**src/rtl/find_top_bottom_if.sv**
```systemverilog
// Pixel-memory read bus shared by the shape finders.
// Master drives the read address, slave returns pixel data one cycle later.
interface find_top_bottom_if #(
   parameter int addrSz = 12,
   parameter int colSz  = 3
);
   logic [addrSz-1:0] memAddr;
   logic [colSz-1:0]  pixVal;

   modport master (output memAddr, input pixVal);
   modport slave  (input memAddr, output pixVal);
endinterface

```
**src/rtl/find_top_bottom.sv**
```systemverilog
// Top/bottom finder: raster scan for top row, run midpoint, column walk down.
// Optional macro FTB_GAP_TOLERANCE_EN lets the walk bridge one black pixel.
module find_top_bottom #(
   parameter int xSz       = 6,
   parameter int ySz       = 6,
   parameter int addrSz    = 12,
   parameter int colSz     = 3,
   parameter int X_RES     = 60,
   parameter int Y_RES     = 60,
   parameter int THRESHOLD = 0
) (
   input  logic            clk,
   input  logic            resetn,
   input  logic            start,
   find_top_bottom_if.master mem,
   output logic [ySz-1:0]  mostTop,
   output logic [ySz-1:0]  mostBottom,
   output logic [xSz-1:0]  midPix,
   output logic            TopandBottomFound,
   output logic            notFound,
   output logic            busy
);

   typedef enum logic [3:0] {
      IDLE, RS_ADDR, RS_CHECK, RW_ADDR, RW_CHECK,
      CD_ADDR, CD_CHECK, DONE, NONE
   } state_t;

   state_t         r_state;
   logic [xSz-1:0] r_x;
   logic [ySz-1:0] r_y;
   logic [xSz-1:0] r_xFirst;
`ifdef FTB_GAP_TOLERANCE_EN
   logic           r_gap;
`endif

   logic           w_hit;
   logic           w_xEnd;
   logic           w_yEnd;
   logic           w_enterCd;
   logic [xSz-1:0] w_cdFirst;
   logic [xSz-1:0] w_cdLast;
   logic [xSz:0]   w_sum;
   logic [xSz-1:0] w_mid;

   function automatic logic [addrSz-1:0] f_addr(
      input logic [xSz-1:0] x,
      input logic [ySz-1:0] y
   );
      return addrSz'(y) * addrSz'(X_RES) + addrSz'(x);
   endfunction

   assign w_hit  = (mem.pixVal != colSz'(THRESHOLD));
   assign w_xEnd = (r_x == xSz'(X_RES - 1));
   assign w_yEnd = (r_y == ySz'(Y_RES - 1));

   // Leaving the top-row scan: run ends at image edge or at first black.
   assign w_enterCd =
      ((r_state == RS_CHECK) && w_hit && w_xEnd) ||
      ((r_state == RW_CHECK) && (!w_hit || w_xEnd));

   // A run that ends in RS_CHECK is one pixel wide, so xFirst is still r_x.
   assign w_cdFirst = (r_state == RS_CHECK) ? r_x : r_xFirst;
   assign w_cdLast  = (r_state == RW_CHECK && !w_hit) ? r_x - 1'b1 : r_x;
   assign w_sum     = {1'b0, w_cdFirst} + {1'b0, w_cdLast};
   assign w_mid     = w_sum[xSz:1];

   // Search FSM; all outputs, including the pulses, are registered here.
   always_ff @(posedge clk or negedge resetn) begin
      if (!resetn) begin
         r_state           <= IDLE;
         r_x               <= '0;
         r_y               <= '0;
         r_xFirst          <= '0;
`ifdef FTB_GAP_TOLERANCE_EN
         r_gap             <= 1'b0;
`endif
         mem.memAddr       <= '0;
         mostTop           <= '0;
         mostBottom        <= '0;
         midPix            <= '0;
         TopandBottomFound <= 1'b0;
         notFound          <= 1'b0;
         busy              <= 1'b0;
      end else begin
         TopandBottomFound <= 1'b0;
         notFound          <= 1'b0;
         if (w_enterCd) begin
            if (r_state == RS_CHECK) begin
               r_xFirst <= r_x;
               mostTop  <= r_y;
            end
            midPix     <= w_mid;
            mostBottom <= r_y;
`ifdef FTB_GAP_TOLERANCE_EN
            r_gap      <= 1'b0;
`endif
            if (w_yEnd) begin
               TopandBottomFound <= 1'b1;
               r_state           <= DONE;
            end else begin
               r_x         <= w_mid;
               r_y         <= r_y + 1'b1;
               mem.memAddr <= f_addr(w_mid, r_y + 1'b1);
               r_state     <= CD_ADDR;
            end
         end else begin
            unique case (r_state)
               IDLE: begin
                  if (start) begin
                     r_x         <= '0;
                     r_y         <= '0;
                     mem.memAddr <= '0;
                     busy        <= 1'b1;
                     r_state     <= RS_ADDR;
                  end
               end
               RS_ADDR: r_state <= RS_CHECK;
               RS_CHECK: begin
                  if (w_hit) begin
                     r_xFirst    <= r_x;
                     mostTop     <= r_y;
                     r_x         <= r_x + 1'b1;
                     mem.memAddr <= f_addr(r_x + 1'b1, r_y);
                     r_state     <= RW_ADDR;
                  end else if (w_xEnd && w_yEnd) begin
                     notFound <= 1'b1;
                     r_state  <= NONE;
                  end else if (w_xEnd) begin
                     r_x         <= '0;
                     r_y         <= r_y + 1'b1;
                     mem.memAddr <= f_addr('0, r_y + 1'b1);
                     r_state     <= RS_ADDR;
                  end else begin
                     r_x         <= r_x + 1'b1;
                     mem.memAddr <= f_addr(r_x + 1'b1, r_y);
                     r_state     <= RS_ADDR;
                  end
               end
               RW_ADDR: r_state <= RW_CHECK;
               RW_CHECK: begin
                  r_x         <= r_x + 1'b1;
                  mem.memAddr <= f_addr(r_x + 1'b1, r_y);
                  r_state     <= RW_ADDR;
               end
               CD_ADDR: r_state <= CD_CHECK;
               CD_CHECK: begin
                  if (w_hit) begin
                     mostBottom <= r_y;
`ifdef FTB_GAP_TOLERANCE_EN
                     r_gap      <= 1'b0;
`endif
                  end
`ifdef FTB_GAP_TOLERANCE_EN
                  if (!w_yEnd && (w_hit || !r_gap)) begin
                     if (!w_hit) r_gap <= 1'b1;
`else
                  if (!w_yEnd && w_hit) begin
`endif
                     r_y         <= r_y + 1'b1;
                     mem.memAddr <= f_addr(r_x, r_y + 1'b1);
                     r_state     <= CD_ADDR;
                  end else begin
                     TopandBottomFound <= 1'b1;
                     r_state           <= DONE;
                  end
               end
               DONE, NONE: begin
                  busy    <= 1'b0;
                  r_state <= IDLE;
               end
               default: r_state <= IDLE;
            endcase
         end
      end
   end

endmodule

```
**src/flat_wrapper.sv**
```systemverilog
// flat-port wrapper written by rule: the top's interface ports become plain ports
module find_top_bottom_flat 
#(
   parameter int xSz       = 6,
   parameter int ySz       = 6,
   parameter int addrSz    = 12,
   parameter int colSz     = 3,
   parameter int X_RES     = 60,
   parameter int Y_RES     = 60,
   parameter int THRESHOLD = 0
)
  (clk, resetn, start, mostTop, mostBottom, midPix, TopandBottomFound, notFound, busy, mem_memAddr, mem_pixVal);
  find_top_bottom_if #(.addrSz(addrSz), .colSz(colSz)) mem_i ();
  input  logic clk;
  input  logic resetn;
  input  logic start;
  output logic [ySz-1:0] mostTop;
  output logic [ySz-1:0] mostBottom;
  output logic [xSz-1:0] midPix;
  output logic TopandBottomFound;
  output logic notFound;
  output logic busy;
  output wire logic [$bits(mem_i.memAddr)-1:0] mem_memAddr;
  input wire logic [$bits(mem_i.pixVal)-1:0] mem_pixVal;
  assign mem_memAddr = mem_i.memAddr;
  assign mem_i.pixVal = mem_pixVal;
  find_top_bottom #(.xSz(xSz), .ySz(ySz), .addrSz(addrSz), .colSz(colSz), .X_RES(X_RES), .Y_RES(Y_RES), .THRESHOLD(THRESHOLD)) u_core (.clk(clk), .resetn(resetn), .start(start), .mem(mem_i), .mostTop(mostTop), .mostBottom(mostBottom), .midPix(midPix), .TopandBottomFound(TopandBottomFound), .notFound(notFound), .busy(busy));
endmodule
```
**config.mk**
```make
export PLATFORM = ihp-sg13g2
export DESIGN_NAME = find_top_bottom_flat
export DESIGN_NICKNAME = d
export VERILOG_FILES = /design/src/rtl/find_top_bottom_if.sv /design/src/rtl/find_top_bottom.sv /design/src/flat_wrapper.sv
export SDC_FILE = /design/constraint.sdc
export NUM_CORES = 1
export LEC_CHECK = 0
export BUFFER_PORTS_ARGS = -buffer_cell sg13g2_buf_1
export CAP_MARGIN = 20
export CORE_ASPECT_RATIO = 1.75
export CORE_MARGIN = 35
export CORE_UTILIZATION = 60
export CTS_CLUSTER_SIZE = 7
export DETAILED_ROUTE_END_ITERATION = 10
export PLACE_DENSITY = 0.8
export SYNTH_ARGS = -nofsm -noshare
export SYNTH_HDL_FRONTEND = slang
export SYNTH_SLANG_ARGS = --single-unit
```
**constraint.sdc**
```tcl
create_clock -name clk -period 3.9 [get_ports clk]
set_input_delay 0.78 -clock clk [delete_from_list [all_inputs] [get_ports clk]]
set_output_delay 0.78 -clock clk [all_outputs]
set_load 0.01 [all_outputs]
```
==> results.yml, run 1 <==
detailed_routing:
  drc: 0
  vias: 5523
  ant_nets: 0
  drt_iter0_markers: 579
  drt-vias-per-instance: 7.413
  wl_um: 21190
  wl_per_cell_um: 28.44
  drt_pass1_iterations: 5
synth:
  ys_seq_area_share_pct: 30.15
  synth_area_um2: 8938
  synth_flop_cell: "dfrbpq_1"
  postSynthAreaPerCell_um2: 12.71
  ys_top_cells_by_count: "93 x o21ai_1, 74 x nand2_1, 71 x nor2_1"
  synth_most_common_cell: "o21ai_1"
  synth_top_area_share_pct: 30.15
  yosysTopAreaCell: "dfrbpq_1"
  netlist_instances: 703
  ys_warn_count: 1
  synth-seq-cells: 55
  synth_nets: 709
  synthTopCellsByArea: "dfrbpq_1 30%, o21ai_1 9.4%, nand2_1 6.0%, nor2_1 5.8%, a21oi_1 5.7%"
  yosysUniqueCellTypes: 33
floorplanning:
  die_area_um2: 37560
  die_h_um: 231.5
  row_count: 41
  tap_cells: 0
  start_util_pct: 62.58
  die_x_um: 162.3
  core_um2: 14280
  boundaryPins: 39
timing:
  clock_skew_ns: 0.004822
  fin_crit_ns: 3.479
  report.final.slew_viol_count: 0
  setup_violations: 0
  slew_headroom_pct: 81.44
  final.setup.tns_ns: 0
  drv_fanout: 0
  fin_crit_sh_pct: 89.20
  rsz0062_at_grt: "false"
  fmax_mhz: 287.5
  hold_viol: 0
  max_slew.worst_pin.slew_ns: 0.4654
cts:
  cts.sinks: 55
  postCtsSetupBuffers: 0
  clk_latency_ns: 0.18
  cts.repair.resized: 0
  cts_tree: "done"
  hold_buffers: 0
  cts.path.max_buffers: 2
  cts_root_buf: "buf_8"
  h-tree-depth: 3
  cts-buffers-inserted: 9
  path_clk_slew_ns: 0.03
setup_path:
  arrival_ns: 3.52
  r2r_cells: 12
  slowest_delay_ns: 0.40
  critPathKind: "primary input to flop"
  cp_max_fo: 7
  cp_slowest_cell: "nand4_1"
  crit-reg2reg-launch: "u_core.r_state[0]"
  cp-start-kind: "primary input"
  r2r_setup_slack_ns: 0.81
  crit_chain: "buf_1 > nor3_1 > nand4_1 > nand3_1 > nand3_1 > o21ai_1 > a21o_1 > mux2_1 > nor4_2 > o21ai_1 > a221oi_1 > a21oi_1 > a221oi_1"
  path_buf_inv: 1
  path_delay_family: "simple AND/OR/NAND/NOR gates"
  rr_endpoint: "u_core.mem.memAddr[7]"
  startpoint: "mem_pixVal[0]"
  critPathCaptureType: "flop"
  required_ns: 3.94
final_layout:
  post-route-cell-area_um2: 9321
  antennaDiodeCount: 0
  layout.nets: 752
  final_layout_size_suffix_gt1_share_pct: 2.013
  area_delta_synth_final_pct: 4.283
  fillers: 775
worst_hold_path:
  min-delay-path-class: "flop to flop"
  hold_depth: 2
  min_from: "u_core.mem.memAddr[0]"
  hold_end: "u_core.mem.memAddr[0]"
global_routing:
  use_metal3_pct: 9.192
  grt_pass1_wl_um: 33110
  grt_pass1_vias: 4852
  use_metal4_pct: 0.9419
  top_usage_layer: "Metal2"
  grt_max_degree: 9
  grt.total_usage_pct: 7.575
  grt.overflow.total: 0
  gr-usage-metal2_pct: 21.51
  antenna_found_initial: 0
power_and_ir_drop:
  power_density_nw_per_um2: 282.3
  power.leakage_nw: 345.6
  finalPower_w: 0.002631
  peakVddDrop_v: 0.002738
run:
  drv_cap: 0
run_status:
  status: "finished, final reports clean"
place:
  dp_hpwl_um: 17080
  place_area_um2: 9103
  numPortBuffers: 38
  gp_congestion: 0.4961
==> sequential cells by signal, indices dropped and copies added, names as in the netlist <==
signal / flops
u_core.busy: 1
u_core.r_state: 4
u_core.midPix: 6
u_core.mostBottom: 6
u_core.r_x: 6
u_core.TopandBottomFound: 1
u_core.r_xFirst: 6
u_core.mem.memAddr: 12
u_core.mostTop: 6
u_core.r_y: 6
u_core.notFound: 1
==> worst min-delay path, cell delays in order (launching register included) <==
cell      delay, ns
dfrbpq_1       0.17
nand2_1        0.03
o21ai_1        0.04
==> per-layer routing <==
layer | vias to the layer above | wire length [um] | part of all wire (%)
Metal3 | 445 | 7448 | 35
Metal5 | - | 84 | 0.40
Metal2 | 2479 | 10700 | 51
Metal1 | 2582 | - | -
Metal4 | 17 | 2951 | 14
==> cell usage in the layout, fill, tap and decap left out, drive strengths merged, types with 20 or more instances in the layout <==
master / count
nor2: 72
xnor2: 28
o21ai: 93
a21oi: 57
nand3: 24
a221oi: 24
nor3: 28
inv: 24
nand2: 74
a21o: 20
dfrbpq: 55
mux2: 21
buf: 109
==> where the power goes <==
| group | total (W) | internal (W) | switching (W) |
|---|---|---|---|
| Sequential | 0.00104 | 0.000966 | 0.0000757 |
| Clock | 0.000309 | 0.000171 | 0.000138 |
| Combinational | 0.00128 | 0.000479 | 0.000801 |
| Total | 0.00263 | 0.00162 | 0.00102 |
==> kinds of logic (layout without fill, tap and decap cells) <==
logic type	Yosys count	after routing	share of synthesized area, %
XOR/XNOR	34	34	5.522
AO/OA/AOI/OAI	212	212	24.21
multiplexers	21	21	4.263
flip-flops	55	55	30.15
AND/OR/NAND/NOR	290	290	28.18
buffers and inverters	91	133	7.674
==> cell type report <==
cell class	count	area, um^2	share of cell area, %
multi-input cells	557	5558	59.63
flip-flops and latches	55	2694	28.91
repair buffers	100	725.8	7.787
clock buffers	9	212.3	2.278
inverters	23	125.2	1.343
clock inverters	1	5.443	0.05840
==> worst max-delay path by stage <==
stage,to,slack [ns],cells past startpoint
2_1_floorplan,u_core.mem.memAddr[7],0.91,15
3_3_place_gp,u_core.mem.memAddr[10],0.51,13
3_5_place_dp,u_core.mem.memAddr[7],0.32,13
4_1_cts,u_core.mem.memAddr[7],0.50,13
5_1_grt,u_core.mem.memAddr[7],0.23,13
6_report,u_core.mem.memAddr[7],0.42,13
==> stage by stage <==
step                hold WS [ns]  utilization (%)  cells  setup slack, ns
floorplan                 0.2875                -    703           0.9085
global placement          0.2708            63.73    735           0.5076
detailed placement        0.2738            63.73    735           0.3232
CTS                       0.2837            65.26    745           0.4975
global route              0.3026            65.26    745           0.2303
finish                    0.2824            65.26    745           0.4213
No activity file was read; power rests on OpenSTA's default activity.
==> inputs of run 2 (changes only) <==
BUFFER_PORTS_ARGS = not set   (was -buffer_cell sg13g2_buf_1)
CORE_UTILIZATION = 40   (was 60)
DONT_BUFFER_PORTS = 1   (was not set)
PLACE_DENSITY = not set   (was 0.8)
==> run 2 against run 1 <==
  * Register-to-register slack improved by 0.07 ns
  * Worst setup slack gained 0.10 ns
  * Combinational power decreased by 8%
  * Via count decreased by 4.1%
  * Die area rose by 30%
  * Flip-flop and latch count stayed put
  * Cell area decreased by 3.5%
  * Largest power group unchanged
  * Power decreased by 2.1%
==> results.yml, run 2 (same netlist as run 1, synthesis figures left out) <==
final_layout:
  multi_input_area_um2: 5558
  fillers: 1411
  seq_area_um2: 2694
  largest_register_ffs: 12
  largest-register: "u_core.mem.memAddr"
  final_layout_size_suffix_gt1_share_pct: 2.143
  area_delta_synth_final_pct: 0.6293
  final_cell_mix: "93 x o21ai_1, 74 x nand2_1, 71 x nor2_1"
  mostFrequentLayoutCell: "o21ai_1"
  layout.nets: 707
  antennaDiodeCount: 0
global_routing:
  grt_pass1_wl_um: 33280
  top_usage_layer: "Metal2"
  antenna_found_initial: 0
  gr-usage-metal2_pct: 15.91
  use_metal3_pct: 7.830
  grt_max_degree: 56
  grt.total_usage_pct: 5.804
  grt_pass1_vias: 4748
  grt.overflow.total: 0
  use_metal4_pct: 0.3252
timing:
  final.setup.tns_ns: 0
  slew_headroom_pct: 81.90
  report.final.slew_viol_count: 0
  max_slew.worst_pin.slew_ns: 0.4538
  fin_crit_ns: 3.375
  fin_crit_sh_pct: 86.54
  setup_violations: 0
  clock_skew_ns: 0.006390
  hold_viol: 0
  rsz0062_at_grt: "false"
  whs_ns: 0.3203
  fmax_mhz: 296.3
  drv_fanout: 0
power_and_ir_drop:
  sw_frac_of_total_pct: 38.70
  p_seq_share_pct: 41.9
  p_switching_w: 0.0009973
  power_density_nw_per_um2: 286.5
  internal-power_w: 0.001579
  clkPwrFrac_pct: 12.2
  power.leakage_nw: 822.4
  pwr-share-comb_pct: 45.9
  peakVddDrop_v: 0.005705
cts:
  h-tree-depth: 3
  cts_root_buf: "buf_8"
  cts.repair.resized: 0
  hold_buffers: 0
  postCtsSetupBuffers: 0
  path_clk_slew_ns: 0.03
  cts.sinks: 55
  cts_tree: "done"
  clk_latency_ns: 0.18
  cts.path.max_buffers: 2
  cts-buffers-inserted: 9
setup_path:
  required_ns: 3.94
  cp_max_fo: 7
  cp-start-kind: "primary input"
  critPathKind: "primary input to flop"
  critPathCaptureType: "flop"
  arrival_ns: 3.41
detailed_routing:
  drc: 0
  drt_pass1_iterations: 4
  ant_nets: 0
  wl_um: 21710
  drt-vias-per-instance: 7.564
  drt_iter0_markers: 435
  wl_per_cell_um: 31.01
  vias: 5295
floorplanning:
  core_um2: 21750
  die_h_um: 267.7
  tap_cells: 0
  die_area_um2: 49000
  boundaryPins: 39
  start_util_pct: 41.10
  die_x_um: 183.0
  row_count: 51
place:
  gp_congestion: 0.5000
  numPortBuffers: 0
  dp_hpwl_um: 17280
worst_hold_path:
  min-delay-path-class: "flop to flop"
run_status:
  status: "finished, final reports clean"
run:
  drv_cap: 0
==> run 2: cell types whose count changed in the layout (fill, tap and decap cells not counted), sizes merged <==
cell	previous run	this run
buf	109	64
==> run 2: cell type report <==
class | instances | share of cell area [%]
Clock inverter | 1 | 0.06052
Clock buffer | 9 | 2.360
Inverter | 23 | 1.392
Sequential cell | 55 | 29.96
Timing Repair Buffer | 55 | 4.438
Multi-Input combinational cell | 557 | 61.79
==> run 2: power by group through the flow <==
stage               sequential (W)  combinational (W)  clock (W)
floorplan                  0.00102           0.000973          0
global placement           0.00109            0.00114          0
detailed placement         0.00110            0.00116          0
CTS                        0.00109            0.00116   0.000321
global route               0.00110            0.00130   0.000340
finish                     0.00108            0.00118   0.000314
==> run 2: path summary, 6_finish.rpt <==
path,startpoint,endpoint,slack (ns),depth (start not counted)
hold reg to reg,u_core.mem.memAddr[2],u_core.mem.memAddr[2],0.32,2
max in group asynchronous,resetn,u_core.midPix[4],3.14,0
setup reg to reg,u_core.r_x[0],u_core.mem.memAddr[7],0.88,13
min in group asynchronous,resetn,u_core.mostBottom[4],0.71,0
setup / recovery,mem_pixVal[0],u_core.mem.memAddr[7],0.52,12
hold / removal,u_core.mem.memAddr[2],u_core.mem.memAddr[2],0.32,2
==> run 2: stage by stage <==
stage | std cells | utilization [%] | power, W | worst slack, ns | area [um^2]
floorplan | 703 | - | 0.001995 | 0.9085 | 8938
global placement | 690 | 40.36 | 0.002233 | 0.5540 | 8776
detailed placement | 690 | 40.36 | 0.002256 | 0.4098 | 8776
CTS | 700 | 41.36 | 0.002575 | 0.5939 | 8994
global route | 700 | 41.36 | 0.002736 | 0.3152 | 8994
finish | 700 | 41.36 | 0.002577 | 0.5248 | 8994
==> run 2: per-layer routing <==
metal | part of all wire, % | vias up | routed length, um
Metal5 | 0 | - | 0
Metal2 | 52 | 2501 | 11270
Metal3 | 39 | 299 | 8497
Metal4 | 8.9 | 0 | 1934
Metal1 | - | 2495 | -
==> run 2: critical path, stage by stage <==
cell	delay, ns
nor3_1	0.32
nand4_1	0.40
nand3_1	0.13
nand3_1	0.11
o21ai_1	0.25
a21o_1	0.26
mux2_1	0.23
nor4_2	0.31
o21ai_1	0.20
a221oi_1	0.22
a21oi_1	0.10
a221oi_1	0.09
